**src/rtl/sha1_tag_dispatch.sv**
```systemverilog
// sha1_tag_dispatch: accepts jobs from upstream, stamps each with a sequence
// tag, dispatches it round-robin to a free SHA1 engine and tracks the number
// of tags in flight against the downstream reorder-buffer depth.
module sha1_tag_dispatch #(
  parameter int TAG_WIDTH       = 10,
  parameter int ENGINE_NUM      = 4,
  parameter int MAX_OUTSTANDING = 1024,
  parameter int DATA_WIDTH      = 512
) (
  input  logic                  clk,
  input  logic                  rst_n,
  input  logic                  init_done,
  input  logic                  job_valid,
  input  logic [DATA_WIDTH-1:0] job_data,
  output logic                  job_ready,
  input  logic [ENGINE_NUM-1:0] eng_busy,
  output logic [ENGINE_NUM-1:0] eng_start,
  output logic [DATA_WIDTH-1:0] eng_data,
  output logic [TAG_WIDTH-1:0]  eng_tag,
  input  logic                  credit_ret,
  output logic [TAG_WIDTH:0]    outstanding,
  output logic                  credit_err
);

  localparam int ENG_W = (ENGINE_NUM > 1) ? $clog2(ENGINE_NUM) : 1;
  localparam logic [TAG_WIDTH:0] MAX_OUT   = (TAG_WIDTH+1)'(MAX_OUTSTANDING);
  localparam logic [ENG_W:0]     ENG_CNT   = (ENG_W+1)'(ENGINE_NUM);
  localparam logic [ENG_W-1:0]   ENG_LAST  = ENG_W'(ENGINE_NUM - 1);

  typedef enum logic [1:0] {ST_IDLE, ST_ARB, ST_ISSUE, ST_WAIT} state_e;

  state_e                  state_q, state_d;
  logic [TAG_WIDTH-1:0]    tag_cnt_q, tag_cnt_d;
  logic [ENG_W-1:0]        rr_ptr_q, rr_ptr_d;
  logic [ENG_W-1:0]        sel_q, sel_d;
  logic                    wait_q, wait_d;
  logic [TAG_WIDTH:0]      outstanding_q, outstanding_d;
  logic                    credit_err_q, credit_err_d;
  logic [ENGINE_NUM-1:0]   eng_start_q, eng_start_d;
  logic [DATA_WIDTH-1:0]   eng_data_q, eng_data_d;
  logic [TAG_WIDTH-1:0]    eng_tag_q, eng_tag_d;

  logic                    accept;
  logic                    free_found;
  logic [ENG_W-1:0]        free_idx;
  logic [ENG_W:0]          cand;

  // Ready only in idle, after RAM init, with reorder-buffer room, and never under reset.
  assign job_ready = rst_n && init_done && (state_q == ST_IDLE) && (outstanding_q < MAX_OUT);
  assign accept    = job_valid && job_ready;

  // Round-robin search: first idle engine at or after rr_ptr, wrapping.
  always_comb begin
    // NOTE: every variable written here gets a default first, so no path leaves it unassigned and no latch is inferred.
    free_found = 1'b0;
    free_idx   = rr_ptr_q;
    cand       = '0;
    for (int i = 0; i < ENGINE_NUM; i++) begin
      cand = {1'b0, rr_ptr_q} + (ENG_W+1)'(i);
      if (cand >= ENG_CNT) cand = cand - ENG_CNT;
      if (!free_found && !eng_busy[cand[ENG_W-1:0]]) begin
        free_found = 1'b1;
        free_idx   = cand[ENG_W-1:0];
      end
    end
  end

  // Dispatch FSM: next state, job capture, engine selection and start pulse.
  always_comb begin
    state_d     = state_q;
    tag_cnt_d   = tag_cnt_q;
    rr_ptr_d    = rr_ptr_q;
    sel_d       = sel_q;
    wait_d      = wait_q;
    eng_data_d  = eng_data_q;
    eng_tag_d   = eng_tag_q;
    eng_start_d = '0;
    case (state_q)
      ST_IDLE: begin
        if (accept) begin
          eng_data_d = job_data;
          eng_tag_d  = tag_cnt_q;
          tag_cnt_d  = tag_cnt_q + TAG_WIDTH'(1);
          state_d    = ST_ARB;
        end
      end
      ST_ARB: begin
        if (free_found) begin
          sel_d                 = free_idx;
          eng_start_d[free_idx] = 1'b1;
          state_d               = ST_ISSUE;
        end
      end
      ST_ISSUE: begin
        rr_ptr_d = (sel_q == ENG_LAST) ? '0 : sel_q + ENG_W'(1);
        wait_d   = 1'b0;
        state_d  = ST_WAIT;
      end
      ST_WAIT: begin
        // Leave once the engine reports busy, or after the second wait cycle.
        if (eng_busy[sel_q] || wait_q) state_d = ST_IDLE;
        else                           wait_d  = 1'b1;
      end
      default: state_d = ST_IDLE;
    endcase
  end

  // Credit accounting: simultaneous issue and return cancel out.
  always_comb begin
    outstanding_d = outstanding_q;
    credit_err_d  = credit_err_q;
    if (accept && !credit_ret) begin
      outstanding_d = outstanding_q + (TAG_WIDTH+1)'(1);
    end else if (!accept && credit_ret) begin
      if (outstanding_q == '0) credit_err_d  = 1'b1;
      else                     outstanding_d = outstanding_q - (TAG_WIDTH+1)'(1);
    end
  end

  // State registers with synchronous active-low reset.
  always_ff @(posedge clk) begin
    // NOTE: sequential state uses non-blocking assignments so all registers update from pre-edge values.
    if (!rst_n) begin
      state_q       <= ST_IDLE;
      tag_cnt_q     <= '0;
      rr_ptr_q      <= '0;
      sel_q         <= '0;
      wait_q        <= 1'b0;
      outstanding_q <= '0;
      credit_err_q  <= 1'b0;
      eng_start_q   <= '0;
      eng_data_q    <= '0;
      eng_tag_q     <= '0;
    end else begin
      state_q       <= state_d;
      tag_cnt_q     <= tag_cnt_d;
      rr_ptr_q      <= rr_ptr_d;
      sel_q         <= sel_d;
      wait_q        <= wait_d;
      outstanding_q <= outstanding_d;
      credit_err_q  <= credit_err_d;
      eng_start_q   <= eng_start_d;
      eng_data_q    <= eng_data_d;
      eng_tag_q     <= eng_tag_d;
    end
  end

  // A start pulse seen while reset is low would launch an engine on a job
  // that reset is discarding, so the pulse is masked by rst_n.
  assign eng_start   = eng_start_q & {ENGINE_NUM{rst_n}};
  assign eng_data    = eng_data_q;
  assign eng_tag     = eng_tag_q;
  assign outstanding = outstanding_q;
  assign credit_err  = credit_err_q;

endmodule

```
**config.mk**
```make
export PLATFORM = asap7
export DESIGN_NAME = sha1_tag_dispatch
export DESIGN_NICKNAME = d
export VERILOG_FILES = /design/src/rtl/sha1_tag_dispatch.sv
export SDC_FILE = /design/constraint.sdc
export NUM_CORES = 1
export LEC_CHECK = 0
export ABC_AREA = 1
export BUFFER_PORTS_ARGS = -buffer_cell BUFx2_ASAP7_75t_R
export CAP_MARGIN = 20
export CELL_PAD_IN_SITES_DETAIL_PLACEMENT = 1
export CELL_PAD_IN_SITES_GLOBAL_PLACEMENT = 1
export CORE_AREA = 1 1 35.7 35.9
export CORNER = BC
export DETAILED_ROUTE_END_ITERATION = 10
export DIE_AREA = 0 0 36.7 36.9
export PLACE_DENSITY_LB_ADDON = 0.1
export SETUP_SLACK_MARGIN = 10.0
export SYNTH_ARGS = -nofsm -noshare
export SYNTH_HDL_FRONTEND = slang
export SYNTH_SLANG_ARGS = --single-unit
```
**constraint.sdc**
```tcl
# times in ps, capacitances in fF
create_clock -name clk -period 290 [get_ports clk]
set_input_delay 0 -clock clk [delete_from_list [all_inputs] [get_ports clk]]
set_output_delay 0 -clock clk [all_outputs]
set_load 3 [all_outputs]
```
==> results_dict.tcl, run 1 <==
set metrics [dict create \
    cap_violations 0 \
    crit_slowest_cell "DFFHQNx2" \
    layout-drive-gt1-share 0.7555 \
    drt-initial-drc-count 399 \
    synthXorXnorAreaFrac 0.007852 \
    die_w_um 36.70 \
    fin_tns_setup_ps 0 \
    async_flop_share 0 \
    p_per_area_nw_per_um2 15850 \
    grt_pass1_vias 29350 \
    violations "negative hold slack, max-slew violations" \
    cts_made_buffers 34 \
    fin_crit_ps 275.2 \
    timing.critical_path.mode_cell "OA21x2" \
    rsz0062_at_grt "false" \
    grt_pass1_wl_um 18730 \
    start_util 0.2758 \
    use_m3 0.2077 \
    synth_fa_ha_area_frac 0.0006176 \
    reg2reg_depth 7 \
    clock_sink_count 555 \
    synth_area_um2 330.5 \
    hold_class "input pin to flip-flop" \
    syn_avg_cell_area_um2 0.1286 \
    grt_use_m4 0.07460 \
    startpoint_type "flip-flop" \
    fillers 8767 \
    layout_commonest_cell "BUFx2" \
    cp_slowest_stage_delay_ps 50 \
    clk_latency_ps 72 \
    layout_common_cells "BUFx2 (2766), OA21x2 (1060), INVx1 (569)" \
    ys_ff_latch 555 \
    cts_tree "built" \
    coreArea_um2 1198 \
    gp_congestion 0.6162 \
    io_pins 1060 \
    synth_flop_cell "DFFHQNx1" \
    worst_hold_slack_ps -35.13 \
    crit_path_end_kind "flip-flop" \
    port_buffers 1059 \
    tightest_slew_ps 360.7 \
    path_cells "NAND2x2 > NOR3x2 > BUFx6f > BUFx12f > OA21x2 > OA21x2 > BUFx2" \
    n_antenna_cell 0 \
    drt_pre_antenna_iters 4 \
    synth_compound_area_frac 0.3476 \
    yosys_warnings 1 \
    clock_path_buffers 3 \
    die_h_um 36.90 \
    grt_max_degree 117 \
    ant_nets 0 \
    yosys.cell_types.count 34 \
    cts-htree-levels 2 \
    relSlewSlack -0.1272 \
    post-dp-hpwl_um 9836 \
    ir_worst_vdd_uv 5919 \
    post-route-period-util 0.9490 \
    num_rows 128 \
    wl_per_cell_um 2.636 \
    synth-seq-area-share 0.4897 \
    post-route-drc-count 0 \
    crit_required_ps 356 \
    synth_comb_area_leader "compound AO/OA/AOI/OAI gates" \
    busiest_layer "M2" \
    min_path_cells 4 \
    cts.clk_slew.worst_paths_ps 16 \
    track_usage 0.1137 \
    gr-total-overflow 0 \
    syn_inst 2569 \
    synthSimpleGateAreaFrac 0.03670 \
    final_nets 5742 \
    leakagePower_nw 368.0 \
    arrival_ps 341 \
    outcome "complete, but fails checks" \
    use_m2 0.2283 \
    finClkSkew_ps 6.357 \
    crit_type "flip-flop to flip-flop" \
    cts_root_buffer "BUFx8" \
    dr_total_vias 35040 \
    postRouteWirelength_um 14670 \
    fmax_mhz 3634 \
    syn_nets 3091 \
    area_growth_pct 65.18 \
    cp_max_fo 82 \
    drv_slew 48 \
    setup_viol 0 \
    drt-vias-per-instance 6.297 \
    final-hold-violation-count 426 \
    fp.dieArea_um2 1354 \
]
==> sequential cells by signal (all words and copies together), names as in the netlist, 2 cells and up <==
signal	count
eng_data	512
outstanding	11
eng_tag	10
tag_cnt_q	10
eng_start_q	4
rr_ptr_q	2
sel_q	2
state_q	2
==> worst paths after layout <==
path,to,start,slack (ps)
hold / removal,eng_data[189]$_SDFFE_PN0P_,job_data[189],-35
hold reg to reg,eng_tag[9]$_SDFFE_PN0P_,eng_tag[9]$_SDFFE_PN0P_,37
setup / recovery,eng_data[194]$_SDFFE_PN0P_,outstanding[10]$_SDFFE_PN0P_,15
setup reg to reg,eng_data[194]$_SDFFE_PN0P_,outstanding[10]$_SDFFE_PN0P_,15
==> critical path, delay by kind of cell, from the launching register on <==
kind                   cells  cell delay (ps)
buffers and inverters      3               58
and+or+nand+nor            2               36
DFF                        1               50
AOI/OAI and AO/OA          2               58
==> per-stage QoR <==
stage	area [um^2]	util	instances	total power, W	setup WS, ps
4_1_cts	477.6	0.3986	4631	0.008349	24.71
2_1_floorplan	330.5	-	2569	0.005098	45.70
3_3_place_gp	407.1	0.3398	3798	0.005742	28.97
3_5_place_dp	407.1	0.3398	3798	0.005754	22.85
6_report	545.9	0.4556	5565	0.008653	14.80
5_1_grt	545.9	0.4556	5565	0.008879	16.38
==> area by class of cell <==
type | count | area (um^2) | share of cell area
Sequential cell | 555 | 161.9 | 0.2965
Tap cell | 321 | 9.360 | 0.01715
Timing Repair Buffer | 2799 | 205.8 | 0.3769
Multi-Input combinational cell | 1259 | 129.8 | 0.2378
Clock inverter | 5 | 0.8165 | 0.001496
Clock buffer | 55 | 13.27 | 0.02430
Inverter | 571 | 25.00 | 0.04580
==> Yosys cell counts (2+ instances only) <==
library cell,n,share of area
OA21x2,1060,0.33
INVx1,569,0.075
DFFHQNx1,555,0.49
BUFx2,177,0.039
NOR2x1,38,0.010
NAND2x1,36,0.0095
AO21x1,20,0.0053
OAI21x1,19,0.0067
AOI21x1,18,0.0064
AND3x1,13,0.0034
XOR2x2,13,0.0063
AND2x2,10,0.0026
NAND3x1,6,0.0029
BUFx4f,3,0.0011
NAND2x2,3,0.0013
NOR2x2,3,0.0013
OA211x2,3,0.0011
AND4x1,2,0.00062
BUFx3,2,0.00053
INVx2,2,0.00035
NAND3x2,2,0.0018
OR5x1,2,0.00071
XOR2x1,2,0.0011
==> repair_timing <==
action | 4_1_cts | 5_1_grt
hold buffers | 773 | 929
setup buffers | 0 | 5
endpoints found under the setup margin | 0 | 119
gates resized for setup | 0 | 6
endpoints found under the hold margin | 534 | 529
==> power breakdown <==
group | leakage (nW) | internal (W) | total (W) | switching [W]
registers | 91.0 | 0.00335 | 0.00346 | 0.000105
clock network | 13.4 | 0.00127 | 0.00238 | 0.00111
logic | 264 | 0.00149 | 0.00282 | 0.00133
==> per-layer routing <==
metal	up-vias	routed length, um
M7	-	0
M6	2	1
M5	10	967
M4	663	1923
M3	2263	6576
M2	18670	5203
M1	13430	-
==> cells by family (layout without fill, tap and decap cells) <==
group           count (synthesis)  after routing
fa+ha+maj                       1              1
simple gates                  120            120
buf+inv                       755           3430
xor+xnor                       16             16
compound gates               1122           1122
flops                         555            555
Note: power is estimated with default switching activity, not from simulation.
==> run 2, diff against run 1 <==
REMOVE_ABC_BUFFERS = 1   (was unset)
==> run 2 against run 1 <==
The run ends with negative hold slack unresolved. Sequential cell count stayed put. Worst setup slack improved by 8.2 ps. Global-route usage decreased by 0.33 points. Cell count rose by 0.18%.
==> results_dict.tcl, run 2 (synthesized netlist as in run 1, its figures left out) <==
set metrics [dict create \
    port_buffers 1059 \
    area_growth_pct 65.94 \
    cts-htree-levels 2 \
    coreArea_um2 1198 \
    use_m2 0.2126 \
    cts_tree "built" \
    largest_reg_flops 512 \
    num_rows 128 \
    die_w_um 36.70 \
    timing.critical_path.mode_cell "OA21x2" \
    use_m3 0.2071 \
    crit_slowest_cell "DFFHQNx2" \
    drv_slew 0 \
    grt_max_degree 122 \
    grt_use_m4 0.07258 \
    crit_type "flip-flop to flip-flop" \
    cts.clk_slew.worst_paths_ps 15 \
    cap_violations 0 \
    crit_required_ps 355 \
    cp_slowest_stage_delay_ps 50 \
    path_buf_inv 3 \
    cts_made_buffers 34 \
    setup_slack_ps 23.04 \
    post-dp-hpwl_um 9664 \
    path_delay_family "buffers and inverters" \
    grt_pass1_wl_um 18230 \
    dp_slack_ps 16.99 \
    die_h_um 36.90 \
    crit_cells 7 \
    cp_max_fo 53 \
    arrival_ps 332 \
    crit_path_end_kind "flip-flop" \
    gp_congestion 0.5932 \
    post-route-period-util 0.9205 \
    startpoint_type "flip-flop" \
    reg2reg_depth 7 \
    min_path_cells 4 \
    layout_common_cells "BUFx2 (2766), OA21x2 (1060), INVx1 (569)" \
    fin_crit_ps 267.0 \
    rsz0062_at_grt "false" \
    track_usage 0.1104 \
    n_antenna_cell 0 \
    layout_commonest_cell "BUFx2" \
    grt_pass1_vias 29570 \
    cts_root_buffer "BUFx8" \
    layout-drive-gt1-share 0.7558 \
    fmax_mhz 3746 \
    drt-vias-per-instance 6.213 \
    clock_path_buffers 3 \
    tightest_slew_ps 217.3 \
    ir_worst_vdd_uv 6165 \
    path_cells "NAND3x2 > NOR3x2 > BUFx6f > BUFx24 > OA21x2 > OA21x2 > BUFx2" \
    outcome "complete, but fails checks" \
    gr-total-overflow 0 \
    p_per_area_nw_per_um2 16100 \
    violations "negative hold slack" \
    drt_pre_antenna_iters 4 \
    io_pins 1060 \
    clock_sink_count 555 \
    hold_class "input pin to flip-flop" \
    postRouteWirelength_um 14430 \
    final-hold-violation-count 448 \
    final_nets 5751 \
    fp.dieArea_um2 1354 \
    clk_latency_ps 73 \
    dr_total_vias 34640 \
    leakagePower_nw 371.4 \
    finClkSkew_ps 8.152 \
    busiest_layer "M2" \
    fillers 8741 \
    relSlewSlack 0.3210 \
    fin_util 0.4577 \
    setup_viol 0 \
    post-route-drc-count 0 \
    worst_hold_slack_ps -36.19 \
    ant_nets 0 \
    start_util 0.2758 \
    drt-initial-drc-count 304 \
    fin_tns_setup_ps 0 \
    wl_per_cell_um 2.588 \
]
run 2: cell count changes in the layout (fill, tap and decap cells not counted):
cell,delta
BUFx6f,-1
BUFx4f,-3
BUFx16f,+2
BUFx24,+5
BUFx12,+1
DFFHQNx1,+1
CKINVDCx9p33,-1
BUFx3,+4
DFFHQNx2,-1
INVx3,+4
BUFx12f,-1
run 2: worst reg2reg max path, stage by stage (launching register included):
cell and delay (ps):
DFFHQNx2 50, NAND3x2 21, NOR3x2 18, BUFx6f 26
BUFx24 36, OA21x2 79, OA21x2 13, BUFx2 14
run 2: what timing repair did:
action,4_1_cts,5_1_grt
hold buffers,776,930
resized for setup,0,2
hold endpoints to repair,541,533
endpoints found under the setup margin,0,129
setup buffers,0,2
run 2: worst paths after layout:
check / endpoint / slack [ps] / from
worst max-delay path: eng_data[427]$_SDFFE_PN0P_ / 23 / state_q[0]$_SDFFE_PN0P_
worst min-delay path: eng_data[82]$_SDFFE_PN0P_ / -36 / job_data[82]
worst max register to register: eng_data[427]$_SDFFE_PN0P_ / 23 / state_q[0]$_SDFFE_PN0P_
worst min register to register: eng_tag[1]$_SDFFE_PN0P_ / 37 / eng_tag[1]$_SDFFE_PN0P_
run 2: power by group:
group	leakage (nW)	total [W]	internal, W	switching, W
sequential	90.9	0.00345	0.00335	0.000105
clock	15.0	0.00257	0.00144	0.00113
combinational	265	0.00281	0.00149	0.00132
run 2: metal layers:
metal / wire (um) / up-vias
M7: 10 / -
M6: 1 / 4
M5: 1040 / 8
M4: 1798 / 708
M3: 6670 / 2048
M2: 4906 / 18420
M1: - / 13450
run 2: stage by stage:
| stage | std cells | power (W) | cell area [um^2] |
|---|---|---|---|
| global route | 5575 | 0.009054 | 548.4 |
| floorplan | 2385 | 0.005153 | 316.7 |
| CTS | 4641 | 0.008529 | 479.8 |
| global placement | 3804 | 0.005739 | 407.9 |
| finish | 5575 | 0.008830 | 548.4 |
| detailed placement | 3804 | 0.005752 | 407.9 |
run 2: cell type report:
| class | count | area [um^2] | area share |
|---|---|---|---|
| clock inverter | 8 | 0.6998 | 0.001276 |
| inverter | 571 | 25.00 | 0.04559 |
| clock buffer | 53 | 14.61 | 0.02664 |
| multi-input combinational | 1259 | 129.8 | 0.2367 |
| sequential | 555 | 161.9 | 0.2951 |
| timing repair buffer | 2808 | 207.1 | 0.3776 |
| tap | 321 | 9.360 | 0.01707 |
==> run 3, diff against run 2 <==
ABC_AREA = unset   (was 1)
CORE_AREA = 1 1 35.1 35.3   (was 1 1 35.7 35.9)
DIE_AREA = 0 0 36.1 36.3   (was 0 0 36.7 36.9)
clock period = 230 ps   (was 290 ps; I/O delays follow)
==> run 3 against run 2 <==
Critical path depth rose by 3. Highest routed layer unchanged. Wire length grew 15%. Utilization grew 3.7 points. Clock skew increased by 0.39 ps. The run ends with negative hold slack, negative setup slack unresolved. First-iteration DRC count increased to 2.8 times the previous value. Die area decreased by 3.2%. Sequential cell count did not move.
==> results_dict.tcl, run 3 <==
set metrics [dict create \
    drt-vias-per-instance 6.759 \
    crit_type "flip-flop to flip-flop" \
    die_w_um 36.10 \
    crit_required_ps 305 \
    syn_avg_cell_area_um2 0.1280 \
    fin_crit_ps 246.6 \
    grt_pass1_vias 30680 \
    fp.dieArea_um2 1310 \
    final-hold-violation-count 379 \
    synth-seq-area-share 0.4945 \
    post-route-drc-count 0 \
    cts.clk_slew.worst_paths_ps 18 \
    post-dp-hpwl_um 10150 \
    fin_tns_setup_ps -1895 \
    outcome "complete, but fails checks" \
    fin_util 0.4949 \
    hold_class "input pin to flip-flop" \
    port_buffers 1059 \
    fillers 8594 \
    num_rows 126 \
    yosys.cell_types.count 34 \
    drv_slew 0 \
    async_flop_share 0 \
    postRouteWirelength_um 16610 \
    crit_path_end_kind "flip-flop" \
    n_antenna_cell 0 \
    drt-initial-drc-count 837 \
    arrival_ps 322 \
    clock_sink_count 555 \
    largest_reg_flops 512 \
    leakagePower_nw 402.3 \
    synth.largest_area_cell "DFFHQNx1" \
    cap_violations 0 \
    ys_top_cells_by_area "DFFHQNx1 (49%), OA211x2 (19%), AO21x1 (14%), INVx1 (7.6%), BUFx2 (5.4%)" \
    grt_pass1_wl_um 19360 \
    yosysTopAreaCellShare 0.4945 \
    layout_common_cells "BUFx2 (2777), INVx1 (566), DFFHQNx1 (555)" \
    cts_tree "built" \
    wl_per_cell_um 2.922 \
    yosys_warnings 1 \
    dp_slack_ps -29.52 \
    yosysMostFrequentCell "INVx1" \
    cp_max_fo 46 \
    finClkSkew_ps 8.537 \
    setup_viol 340 \
    finalNonFillerCells 5686 \
    area_growth_pct 75.27 \
    layout-drive-gt1-share 0.6767 \
    synth_common_cells "INVx1 (566), DFFHQNx1 (555), AO21x1 (534), OA211x2 (530), BUFx2 (241)" \
    cts_root_buffer "BUFx8" \
    p_per_area_nw_per_um2 22440 \
    setup_slack_ps -16.63 \
    synth_flop_cell "DFFHQNx1" \
    tightest_slew_ps 156.1 \
    rsz0062_at_grt "true" \
    startpoint_type "flip-flop" \
    final_nets 5868 \
    clock_path_buffers 3 \
    syn_inst 2558 \
    io_pins 1060 \
    ir_worst_vdd_uv 9050 \
    gr-total-overflow 0 \
    cts-htree-levels 1 \
    ant_nets 0 \
    die_h_um 36.30 \
    track_usage 0.1200 \
    grt_max_degree 159 \
    dr_total_vias 38430 \
    worst_hold_slack_ps -40.27 \
    coreArea_um2 1159 \
    placed_cells 3785 \
    synth_area_um2 327.3 \
    violations "negative hold slack, negative setup slack" \
    clk_latency_ps 80 \
    ys_ff_latch 555 \
    start_util 0.2824 \
    layout_commonest_cell "BUFx2" \
    cts_made_buffers 31 \
    relSlewSlack 0.5121 \
    fmax_mhz 4055 \
    drt_pre_antenna_iters 4 \
    post-route-period-util 1.072 \
    gp_congestion 0.6258 \
]
run 3: cell types whose count changed in the layout (fill, tap and decap cells not counted), moves of 11 or more:
cell,before,now
BUFx6f,14,56
OAI21x1,19,3
NOR2x1,38,3
OR3x1,0,11
NAND2x1,36,13
AOI21x1,18,2
BUFx2,2766,2777
XOR2x2,13,1
OA211x2,3,530
OA21x2,1060,7
BUFx3,26,61
AO21x1,20,533
BUFx12f,0,85
run 3: layout make-up:
cell class	count	area, um^2	area share
repair buffers	3000	241.8	0.4215
clock inverters	9	0.9914	0.001728
flip-flops and latches	555	161.8	0.2821
clock buffers	48	12.41	0.02163
inverters	567	24.84	0.04331
multi-input cells	1191	122.6	0.2136
well taps	316	9.215	0.01606
run 3: logic make-up after synthesis:
| kind of cell | share of synthesized area |
|---|---|
| adders and majority gates | 0.0006236 |
| xor gates and xnor gates | 0.006548 |
| buffers and inverters | 0.1317 |
| DFF | 0.4945 |
| and+or+nand+nor | 0.02748 |
| AOI/OAI and AO/OA | 0.3392 |
run 3: per-stage QoR:
stage               instance area (um^2)  power [W]
floorplan                          309.0   0.007350
global placement                   406.2   0.008658
detailed placement                 406.2   0.008689
CTS                                477.2    0.01189
global route                       573.7    0.01318
finish                             573.7    0.01287
run 3: path summary, 6_finish.rpt:
| kind | start | to | slack (ps) | cells after the start |
|---|---|---|---|---|
| max | state_q[0]$_SDFFE_PN0P_ | eng_data[433]$_SDFFE_PN0P_ | -17 | 10 |
| min | job_data[213] | eng_data[213]$_SDFFE_PN0P_ | -40 | 4 |
| max reg2reg | state_q[0]$_SDFFE_PN0P_ | eng_data[433]$_SDFFE_PN0P_ | -17 | 10 |
| min reg2reg | credit_err$_SDFFE_PN0P_ | credit_err$_SDFFE_PN0P_ | 47 | 2 |
run 3: power breakdown:
part | internal (W) | switching (W)
Combinational | 0.00287 | 0.00241
Sequential | 0.00448 | 0.000167
Clock | 0.00155 | 0.00140
Total | 0.00890 | 0.00398
run 3: what timing repair did:
action / 4_1_cts / 5_1_grt
endpoints found under the hold margin: 529 / 532
hold buffers: 770 / 948
setup buffers: 2 / 58
cloned: 3 / 63
pin swaps: 11 / 210
endpoints found under the setup margin: 338 / 366
gates resized for setup: 30 / 286
run 3: critical path, stage by stage, from the launching register on:
cell	delay [ps]
DFFHQNx1	41
AND5x2	32
BUFx6f	16
BUFx12f	13
NAND2x2	7
BUFx6f	15
BUFx6f	13
BUFx12f	13
BUFx6f	14
BUFx12f	15
OA211x2	36
run 3: layer usage:
layer | vias up | global-route usage | wire, um
M1 | 14160 | - | -
M2 | 20580 | 0.2414 | 5589
M3 | 2937 | 0.2311 | 7959
M4 | 738 | 0.06742 | 2018
M5 | 8 | 0.05146 | 1039
M6 | 4 | 0 | 1
M7 | - | 0 | 5
